===== config.mk =====
export PLATFORM = asap7
export DESIGN_NAME = vram_arbiter
export DESIGN_NICKNAME = d
export VERILOG_FILES = /design/src/rtl/vram_arbiter.sv
export SDC_FILE = /design/constraint.sdc
export NUM_CORES = 1
export LEC_CHECK = 0
export BUFFER_PORTS_ARGS = -buffer_cell BUFx4_ASAP7_75t_R
export CAP_MARGIN = 20
export CORE_AREA = 1 1 5.9 9.7
export CORNER = TC
export CTS_CLUSTER_SIZE = 25
export DETAILED_ROUTE_END_ITERATION = 10
export DIE_AREA = 0 0 6.9 10.7
export PLACE_DENSITY = 0.8
export SYNTH_ARGS = -nofsm -noshare
export SYNTH_HDL_FRONTEND = slang
export SYNTH_SLANG_ARGS = --single-unit
export TNS_END_PERCENT = 1

===== constraint.sdc =====
# times in ps, capacitances in fF
create_clock -name clk -period 440 [get_ports clk]
set_input_delay 88 -clock clk [delete_from_list [all_inputs] [get_ports clk]]
set_output_delay 88 -clock clk [all_outputs]
set_load 2 [all_outputs]

===== src/rtl/vram_arbiter.sv =====
// Two-master Avalon-MM arbiter for a shared video-RAM slave port.
// Master 0 (pixel reader) has priority; master 1 is guaranteed a grant after M0_BURST_MAX master-0 wins.
module vram_arbiter #(
    parameter int ADDR_W       = 20,
    parameter int DATA_W       = 16,
    parameter int M0_BURST_MAX = 8
) (
    input  logic                clk,
    input  logic                reset,
    input  logic [ADDR_W-1:0]   m0_address,
    input  logic                m0_read,
    output logic [DATA_W-1:0]   m0_readdata,
    output logic                m0_waitrequest,
    input  logic [ADDR_W-1:0]   m1_address,
    input  logic                m1_read,
    input  logic                m1_write,
    input  logic [DATA_W-1:0]   m1_writedata,
    input  logic [DATA_W/8-1:0] m1_byteenable,
    output logic [DATA_W-1:0]   m1_readdata,
    output logic                m1_waitrequest,
    output logic [ADDR_W-1:0]   s_address,
    output logic                s_read,
    output logic                s_write,
    output logic [DATA_W-1:0]   s_writedata,
    output logic [DATA_W/8-1:0] s_byteenable,
    input  logic [DATA_W-1:0]   s_readdata,
    input  logic                s_waitrequest,
    output logic [1:0]          grant
);

    localparam int CNT_W = $clog2(M0_BURST_MAX + 1);
    localparam logic [CNT_W-1:0] CNT_MAX = CNT_W'(M0_BURST_MAX);

    typedef enum logic [1:0] {IDLE, OWN0, OWN1} state_t;

    state_t           state, state_nxt;
    logic [CNT_W-1:0] starve_cnt, starve_cnt_nxt;
    logic             req0, req1;

    assign req0 = m0_read;
    assign req1 = m1_read | m1_write;

    // Read data is broadcast; only the owner's copy carries meaning.
    assign m0_readdata = s_readdata;
    assign m1_readdata = s_readdata;

    always_ff @(posedge clk) begin
        if (reset) begin
            state      <= IDLE;
            starve_cnt <= '0;
        end else begin
            state      <= state_nxt;
            starve_cnt <= starve_cnt_nxt;
        end
    end

    always_comb begin
        state_nxt      = state;
        starve_cnt_nxt = starve_cnt;
        s_read         = 1'b0;
        s_write        = 1'b0;
        grant          = 2'b00;
        m0_waitrequest = 1'b1;
        m1_waitrequest = 1'b1;
        s_address      = m0_address;
        s_writedata    = m1_writedata;
        s_byteenable   = '1;

        case (state)
            IDLE: begin
                if (req0 && req1) begin
                    if (starve_cnt < CNT_MAX) begin
                        state_nxt      = OWN0;
                        starve_cnt_nxt = starve_cnt + 1'b1;
                    end else begin
                        state_nxt      = OWN1;
                        starve_cnt_nxt = '0;
                    end
                end else if (req1) begin
                    state_nxt      = OWN1;
                    starve_cnt_nxt = '0;
                end else if (req0) begin
                    state_nxt = OWN0;
                end
            end
            OWN0: begin
                grant          = 2'b01;
                s_read         = m0_read;
                m0_waitrequest = s_waitrequest;
                // Either completion or the owner giving up returns to arbitration.
                if (!req0 || !s_waitrequest) begin
                    state_nxt = IDLE;
                end
            end
            OWN1: begin
                grant          = 2'b10;
                s_address      = m1_address;
                s_byteenable   = m1_byteenable;
                s_write        = m1_write;
                s_read         = m1_read & ~m1_write;
                m1_waitrequest = s_waitrequest;
                if (!req1 || !s_waitrequest) begin
                    state_nxt = IDLE;
                end
            end
            default: begin
                state_nxt = IDLE;
            end
        endcase

        // Reset masks the bus immediately, before the state register clears.
        if (reset) begin
            s_read         = 1'b0;
            s_write        = 1'b0;
            grant          = 2'b00;
            m0_waitrequest = 1'b1;
            m1_waitrequest = 1'b1;
        end
    end

endmodule


==> results of run 1 <==
==> registers in the layout (all words and copies together), names as in the netlist <==
name	flops
starve_cnt	4
state	2
==> worst max-delay path: stages (launching register included) <==
cell	delay, ps
DFFHQNx1	78
INVx1	24
NAND2x1	68
AO21x1	36
BUFx4	26
==> power groups by stage <==
stage	clock network (W)	logic, W	registers (W)
after floorplan	0	0.0000372	0.0000188
after global placement	0	0.0000474	0.0000196
after detailed placement	0	0.0000476	0.0000196
after CTS	0.0000130	0.0000477	0.0000192
after global routing	0.0000139	0.0000493	0.0000193
final	0.0000128	0.0000474	0.0000192
==> worst max-delay path by stage <==
| stage | start | to | cells after the start |
|---|---|---|---|
| 2_1_floorplan | reset | s_write | 4 |
| 3_3_place_gp | reset | s_write | 5 |
| 3_5_place_dp | reset | s_write | 5 |
| 4_1_cts | state[1] | s_address[8] | 4 |
| 5_1_grt | state[1] | s_address[13] | 4 |
| 6_report | state[1] | s_address[8] | 4 |
==> synthesized netlist by cell type <==
library cell and n:
BUFx4f 1, AND4x2 2, OA21x2 1, AO32x1 2, OR3x1 3, OA211x2 3, DFFHQNx1 6, INVx1 9
AOI21x1 1, AND4x1 2, AO33x2 1, OR4x2 1, AND2x2 3, NAND2x1 5, AO21x1 21, AO221x2 1
NOR2x1 4, BUFx2 55, OAI21x1 1, OR4x1 1, BUFx6f 2, AND3x1 25
==> logic make-up after synthesis <==
family,share of synthesized area
buffers and inverters,0.349
and+or+nand+nor,0.302
AOI/OAI and AO/OA,0.222
DFF,0.127
==> layer usage <==
layer | global-route usage | part of all wire | up-vias
M1 | - | - | 510
M2 | 0.116 | 0.33 | 597
M3 | 0.114 | 0.43 | 101
M4 | 0.0271 | 0.12 | 92
M5 | 0.0444 | 0.11 | 15
M6 | 0.00529 | 0.0027 | 0
M7 | 0 | 0 | -
==> final cells by class <==
type	count	area, sq um	area share
inverters	9	0.394	0.0205
clock buffers	3	0.219	0.0114
multi-input cells	77	7.22	0.376
well taps	62	1.81	0.0941
flip-flops and latches	6	1.75	0.0910
repair buffers	77	7.83	0.407
==> per-stage QoR <==
stage	std cells	worst slack, ps	power, W	utilization	area [sq um]
final	234	80.8	0.0000794	0.472	19.2
after global routing	234	66.0	0.0000825	0.472	19.2
after CTS	234	79.4	0.0000800	0.472	19.2
after detailed placement	231	119	0.0000672	0.467	19.0
after global placement	231	121	0.0000670	0.467	19.0
after floorplan	150	163	0.0000560	-	13.8
==> cell usage in the layout (no fill, tap or decap), drive strengths merged, types with 2 or more instances in the layout <==
cell type,count
OR4,2
OR3,3
INV,9
AO21,21
AND4,4
OA211,3
BUF,80
DFFHQN,6
AO32,2
NAND2,5
AND3,25
NOR2,4
AND2,3
==> flow_summary_export.csv, run 1 <==
group,metric,value,unit
run_status,status,"complete, no violations",
timing,rsz0062_at_grt,"false",
power,ir_drop,1.30,mV
timing,post-route-period-util,0.816,
clock_tree,path_clk_slew,12,ps
timing,final.min_clock_period,359,ps
timing,setup_viol,0,
timing,relSlewSlack,0.573,
die,core,40.7,sq um
worst_hold_path,hold_class,"primary input to flip-flop",
clock_tree,cts_root_buf,"BUFx2",
drt,drtAntennaViolNets,0,
logic_synthesis,yosys-top-cells-area,"BUFx2, AND3x1, AO21x1",
setup_path,reg2regPathDepth,4,
timing,skew,1.96,ps
power,leakage,18.2,nW
clock_tree,cts_sinks,6,
clock_tree,cts_setup_buffers,0,
die,die_h,10.7,um
drt,num_vias,1315,
logic_synthesis,ys_warn_count,1,
setup_path,critPathRequiredTime,352,ps
die,rows,31,
power,combPwrFrac,0.597,
timing,holdWs,70.3,ps
logic_synthesis,ys_seq_area_frac,0.127,
power,p_sw,0.0000264,W
setup_path,r2r_start,"state[0]",
setup_path,cp-end-kind,"output pin",
clock_tree,cts_buffer_depth,2,
flow_run,maxCapViolCount,0,
logic_synthesis,yosysTopAreaCellShare,0.291,
power,power_frac_seq,0.242,
drt,dr.first_iter.drc_count,11,
clock_tree,tritoncts,"done",
drt,m2Wirelength,125,um
logic_synthesis,ys_seq_elements,6,
worst_hold_path,hold_end,"state[1]",
placement,place.gp.congestion,0.507,
timing,setup_tns,0,ps
die,die_x,6.90,um
power,p_int,0.0000530,W
setup_path,critPathKind,"flip-flop to output pin",
finish,syn_to_final_growth,39.5,%
drt,wire_per_inst,1.61,um
clock_tree,htree_levels,1,
drt,drtPass1Iterations,2,
die,ios,156,
setup_path,r2r-end,"starve_cnt[2]",
global_route,grt_max_degree,24,
logic_synthesis,synth_cell_type_count,22,
global_route,grt_usage,0.0618,
setup_path,rrSetupSlack,201,ps
global_route,overflow,0,
logic_synthesis,yosysTopAreaCell,"BUFx2",
clock_tree,ctsResizeCount,0,
timing,worstMarginPinSlew,137,ps
drt,drcViolationCount,0,
die,start_util,0.339,
setup_path,cp.arrival,271,ps
timing,slew_violations,0,
timing,hold_viol,0,
drt,viasPerCell,5.62,
clock_tree,insertion_delay,37,ps
power,clock_power_share,0.162,
finish,num-fill-cells,238,
placement,dp_hpwl,316,um
drt,wirelength,376,um
finish,n_antenna_cell,0,
setup_path,crit_path_max_fanout,20,
logic_synthesis,synth_nets,230,
drt,wl_m4,45,um
clock_tree,cts_hold_buffers,0,
logic_synthesis,netlist_area,13.8,sq um
timing,fmax,2780,MHz
logic_synthesis,postSynthAreaPerCell,0.0919,sq um
global_route,grt_pass1_wl,584,um
die,die_area,73.8,sq um
power,power_density,4130,nW/um^2
drt,wl_m3,162,um
worst_hold_path,holdPathStages,2,
finish,drive_above_1_share,0.535,
setup_path,cp-start-kind,"flip-flop",
power,p_sw_frac,0.332,
finish,nets,254,
global_route,grt_pass1_vias,1252,
logic_synthesis,syn_inst,150,
clock_tree,cts-buffers-inserted,3,
placement,portBuffers,75,
worst_hold_path,hold_start,"reset",
Note: power is estimated with default switching activity, not from simulation.
==> run 2, diff against run 1 <==
--- a/config.mk
+++ b/config.mk
@@ -7,12 +7,12 @@
 export LEC_CHECK = 0
 export BUFFER_PORTS_ARGS = -buffer_cell BUFx4_ASAP7_75t_R
 export CAP_MARGIN = 20
-export CORE_AREA = 1 1 5.9 9.7
+export CORE_AREA = 1 1 6 9.9
 export CORNER = TC
 export CTS_CLUSTER_SIZE = 25
 export DETAILED_ROUTE_END_ITERATION = 10
-export DIE_AREA = 0 0 6.9 10.7
-export PLACE_DENSITY = 0.8
+export DIE_AREA = 0 0 7 10.9
+export PLACE_DENSITY = 0.77
 export SYNTH_ARGS = -nofsm -noshare
 export SYNTH_HDL_FRONTEND = slang
 export SYNTH_SLANG_ARGS = --single-unit
==> constraint.sdc (replaced) <==
# times in ps, capacitances in fF
create_clock -name clk -period 340 [get_ports clk]
set_input_delay 68 -clock clk [delete_from_list [all_inputs] [get_ports clk]]
set_output_delay 68 -clock clk [all_outputs]
set_load 2 [all_outputs]
==> run 2 against run 1 <==
Against the previous run: global-route usage down 0.52 points; register-to-register slack worse by 68 ps; clock skew about the same; die area up 3.3%; flip-flop and latch count unchanged; core utilization down 2.1 points; routed wire length down 2.4%; combinational power up 31%; count of clock-buffer cells in the layout unchanged; cell count up 1.3%; first-iteration DRC count up 100%; critical endpoint is now s_address[2]; highest routed layer unchanged.
==> flow_summary_export.csv, run 2 (synthesized netlist as in run 1, its figures left out) <==
group,metric,value,unit
drt,drtPass1Iterations,2,
finish,n_antenna_cell,0,
finish,mostFrequentLayoutCells,"BUFx4, AND3x1, AO21x1",
timing,setup_tns,0,ps
setup_path,cp-end-kind,"output pin",
finish,syn_to_final_growth,40.5,%
global_route,grt_pass1_vias,1202,
clock_tree,tritoncts,"done",
setup_path,cp-start-kind,"flip-flop",
clock_tree,cts-buffers-inserted,3,
setup_path,crit_slowest_cell,"NAND2x1",
timing,skew,1.96,ps
timing,hold_viol,0,
clock_tree,cts_root_buf,"BUFx2",
timing,worstMarginPinSlew,137,ps
worst_hold_path,hold_class,"primary input to flip-flop",
drt,drtAntennaViolNets,0,
clock_tree,cts_buffer_depth,2,
flow_run,maxCapViolCount,0,
setup_path,critPathTopFamily,"simple AND/OR/NAND/NOR gates",
setup_path,startpoint,"state[0]",
power,leakage,18.4,nW
die,die_h,10.9,um
die,ios,156,
timing,rsz0062_at_grt,"false",
die,die_x,7,um
timing,post-route-period-util,0.889,
drt,num_vias,1308,
clock_tree,insertion_delay,36,ps
worst_hold_path,hold_start,"reset",
global_route,grt_max_degree,24,
clock_tree,cts_setup_buffers,0,
power,power_density,5310,nW/um^2
clock_tree,htree_levels,1,
setup_path,crit_buf_inv,1,
die,start_util,0.321,
drt,viasPerCell,5.52,
timing,setup_viol,0,
finish,num-fill-cells,259,
die,core,42.9,sq um
drt,wire_per_inst,1.55,um
setup_path,crit_path_max_fanout,20,
die,rows,32,
global_route,grt_pass1_wl,555,um
setup_path,path_cells,"NAND2x1 -> AO21x1 -> BUFx4",
drt,wirelength,367,um
timing,setup_ws,37.6,ps
placement,dp_hpwl,312,um
setup_path,cp.arrival,234,ps
drt,drcViolationCount,0,
setup_path,slowest_delay,74,ps
drt,dr.first_iter.drc_count,22,
placement,place.gp.congestion,0.525,
placement,pre_cts_ws,58.3,ps
finish,nets,255,
clock_tree,ctsResizeCount,0,
finish,layout_top_registers,"starve_cnt (4), state (2)",
finish,largest_reg_flops,4,
power,ir_drop,1.65,mV
clock_tree,path_clk_slew,12,ps
die,die_area,76.3,sq um
global_route,overflow,0,
finish,drive_above_1_share,0.538,
setup_path,r2r_start,"state[0]",
run_status,status,"complete, no violations",
setup_path,critPathKind,"flip-flop to output pin",
timing,relSlewSlack,0.572,
setup_path,critPathRequiredTime,272,ps
placement,portBuffers,75,
finish,regMostFlops,"starve_cnt",
timing,fmax,3310,MHz
clock_tree,cts_hold_buffers,0,
global_route,grt_usage,0.0566,
timing,slew_violations,0,
clock_tree,cts_sinks,6,
timing,final.min_clock_period,302,ps
finish,layout_commonest_cell,"BUFx4",
-- run 2: cell types whose count changed in the layout (fill, tap and decap cells not counted), sizes merged --
cell | previous run | this run
BUF | 80 | 81
-- run 2: worst paths after layout --
| path | end | depth (start not counted) | slack (ps) |
|---|---|---|---|
| hold / removal | state[1] | 2 | 51 |
| setup reg to reg | state[0] | 4 | 133 |
| hold reg to reg | starve_cnt[3] | 2 | 75 |
| setup / recovery | s_address[2] | 3 | 38 |
-- run 2: metal layers --
| metal | GRT usage | routed length [um] |
|---|---|---|
| M2 | 0.107 | 118 |
| M3 | 0.105 | 164 |
| M4 | 0.0223 | 46 |
| M5 | 0.0432 | 36 |
| M6 | 0.00349 | 1 |
| M7 | 0 | 0 |
-- run 2: where the power goes --
group / total (W) / internal, W / switching [W]
clock: 0.0000162 / 0.00000893 / 0.00000730
combinational: 0.0000623 / 0.0000372 / 0.0000251
sequential: 0.0000242 / 0.0000228 / 0.00000134
total: 0.000103 / 0.0000690 / 0.0000337
-- run 2: final cells by class --
type	count	area [sq um]	area share
well taps	64	1.87	0.0964
clock buffers	3	0.219	0.0113
repair buffers	78	7.92	0.409
flip-flops and latches	6	1.75	0.0904
multi-input cells	77	7.22	0.373
inverters	9	0.394	0.0203
-- run 2: worst reg2reg max path, stage by stage (launching register included) --
cell	delay [ps]
DFFHQNx1	61
BUFx3	43
AND2x2	33
OA211x2	34
AO32x1	33
-- run 2: per-stage QoR --
step / hold WS, ps / utilization / instance area [sq um] / total power [W] / cells
6_report: 50.8 / 0.451 / 19.4 / 0.000103 / 237
5_1_grt: 49.2 / 0.451 / 19.4 / 0.000107 / 237
4_1_cts: 50.5 / 0.451 / 19.4 / 0.000104 / 237
3_5_place_dp: 74.7 / 0.446 / 19.1 / 0.0000877 / 234
3_3_place_gp: 74.5 / 0.446 / 19.1 / 0.0000875 / 234
2_1_floorplan: 62.7 / - / 13.8 / 0.0000724 / 150
==> run 3, diff against run 2 <==
--- a/config.mk
+++ b/config.mk
@@ -12,6 +12,7 @@
 export CTS_CLUSTER_SIZE = 25
 export DETAILED_ROUTE_END_ITERATION = 10
 export DIE_AREA = 0 0 7 10.9
+export HOLD_SLACK_MARGIN = 12.0
 export PLACE_DENSITY = 0.77
 export SYNTH_ARGS = -nofsm -noshare
 export SYNTH_HDL_FRONTEND = slang
==> constraint.sdc (replaced) <==
# times in ps, capacitances in fF
create_clock -name clk -period 340 [get_ports clk]
set_input_delay 51 -clock clk [delete_from_list [all_inputs] [get_ports clk]]
set_output_delay 51 -clock clk [all_outputs]
set_load 2 [all_outputs]
==> run 3 against run 2 <==
Against the previous run: sequential share of layout area is the same; cell count is the same; sequential power is essentially flat; clock power is essentially flat; maximum frequency grew 1.5%; combinational power is essentially flat; worst setup slack gained 4.5 ps; core utilization is the same; count of clock-buffer cells in the layout is the same; routed wire length grew 1.9%; clock skew shrank 0.47 ps; critical endpoint is now s_address[6]; largest cell class unchanged; largest power group unchanged.
==> flow_summary_export.csv, run 3 (synthesized netlist as in run 1, its figures left out) <==
group,metric,value,unit
drt,wirelength,374,um
finish,largest_reg_flops,4,
clock_tree,cts_setup_buffers,0,
power,p_sw_frac,0.329,
worst_hold_path,hold_class,"primary input to flip-flop",
drt,viasPerCell,5.65,
die,ios,156,
power,p_sw,0.0000338,W
drt,num_vias,1338,
clock_tree,htree_levels,1,
finish,syn_to_final_growth,40.5,%
clock_tree,cts_root_buf,"BUFx2",
setup_path,critPathRequiredTime,289,ps
clock_tree,cts_buffer_depth,2,
run_status,status,"complete, no violations",
timing,setup_viol,0,
drt,dr.first_iter.drc_count,37,
timing,hold_viol,0,
clock_tree,cts-buffers-inserted,3,
clock_tree,ctsResizeCount,0,
placement,dp_hpwl,318,um
drt,drcViolationCount,0,
timing,worstMarginPinSlew,139,ps
setup_path,path_cells,"NAND2x1 -> AO21x1 -> BUFx4",
setup_path,startpoint,"state[0]",
global_route,overflow,0,
clock_tree,tritoncts,"done",
timing,slew_violations,0,
clock_tree,cts_sinks,6,
timing,relSlewSlack,0.566,
die,die_h,10.9,um
clock_tree,insertion_delay,36,ps
timing,post-route-period-util,0.876,
power,combPwrFrac,0.605,
setup_path,slowest_delay,78,ps
setup_path,critPathKind,"flip-flop to output pin",
setup_path,crit_path_max_fanout,20,
setup_path,r2r_start,"state[1]",
global_route,grt_max_degree,24,
timing,setup_tns,0,ps
timing,final.min_clock_period,298,ps
clock_tree,cts_hold_buffers,0,
global_route,grt_pass1_wl,571,um
setup_path,crit_slowest_cell,"NAND2x1",
drt,drtPass1Iterations,3,
finish,regMostFlops,"starve_cnt",
die,start_util,0.321,
finish,nets,255,
die,core,42.9,sq um
power,fin_total_pwr,0.000103,W
setup_path,cp-start-kind,"flip-flop",
drt,wire_per_inst,1.58,um
global_route,grt_usage,0.0574,
die,die_x,7,um
power,ir_drop,2.01,mV
timing,fmax,3360,MHz
timing,skew,1.49,ps
timing,rsz0062_at_grt,"false",
finish,layout_top_registers,"starve_cnt (4), state (2)",
finish,mostFrequentLayoutCells,"BUFx4, AND3x1, AO21x1",
flow_run,maxCapViolCount,0,
die,rows,32,
power,power_frac_seq,0.238,
power,p_int,0.0000690,W
power,power_density,5310,nW/um^2
setup_path,cp.arrival,247,ps
finish,n_antenna_cell,0,
global_route,grt_pass1_vias,1211,
clock_tree,path_clk_slew,12,ps
setup_path,cp-end-kind,"output pin",
power,leakage,18.4,nW
die,die_area,76.3,sq um
power,clock_power_share,0.158,
drt,drtAntennaViolNets,0,
worst_hold_path,hold_start,"reset",
finish,layout_commonest_cell,"BUFx4",
finish,drive_above_1_share,0.538,
placement,place.gp.congestion,0.533,
placement,portBuffers,75,
-- run 3: cell counts in the layout (fill, tap and decap cells not counted) --
Identical to the previous run, type by type.
-- run 3: power by group through the flow --
| stage | Clock (W) | Sequential (W) | Combinational (W) |
|---|---|---|---|
| floorplan | 0 | 0.0000243 | 0.0000481 |
| global placement | 0 | 0.0000249 | 0.0000624 |
| detailed placement | 0 | 0.0000249 | 0.0000626 |
| CTS | 0.0000165 | 0.0000244 | 0.0000627 |
| global route | 0.0000175 | 0.0000245 | 0.0000650 |
| finish | 0.0000162 | 0.0000244 | 0.0000621 |
-- run 3: through the flow --
stage          area [sq um]  std cells  hold WS (ps)  setup slack [ps]  utilization
3_5_place_dp           19.1        234          73.2              81.4        0.446
2_1_floorplan          13.8        150          45.7               113            -
6_report               19.4        237          33.3              42.1        0.451
4_1_cts                19.4        237          34.0              41.5        0.451
5_1_grt                19.4        237          33.0              29.3        0.451
3_3_place_gp           19.1        234          73.4              84.1        0.446
-- run 3: layout make-up --
| type | count | area, sq um |
|---|---|---|
| inverter | 9 | 0.394 |
| clock buffer | 3 | 0.219 |
| tap | 64 | 1.87 |
| fill | 248 | 23.6 |
| timing repair buffer | 78 | 7.92 |
| multi-input combinational | 77 | 7.22 |
| sequential | 6 | 1.75 |
-- run 3: final timing paths --
check	end	slack, ps	depth (start not counted)
max	s_address[6]	42	3
min	state[1]	33	2
max reg2reg	starve_cnt[2]	140	4
min reg2reg	starve_cnt[3]	76	2
-- run 3: per-layer routing --
layer,track usage,routed length [um]
M2,0.110,118
M3,0.106,165
M4,0.0239,50
M5,0.0406,38
M6,0.00349,1
M7,0,0
-- run 3: critical path, delay by kind of cell, from the launching register on --
family                 cells  cell delay [ps]
AO/OA/AOI/OAI              1               36
buffers and inverters      1               26
flip-flops                 1               68
AND/OR/NAND/NOR            1               78
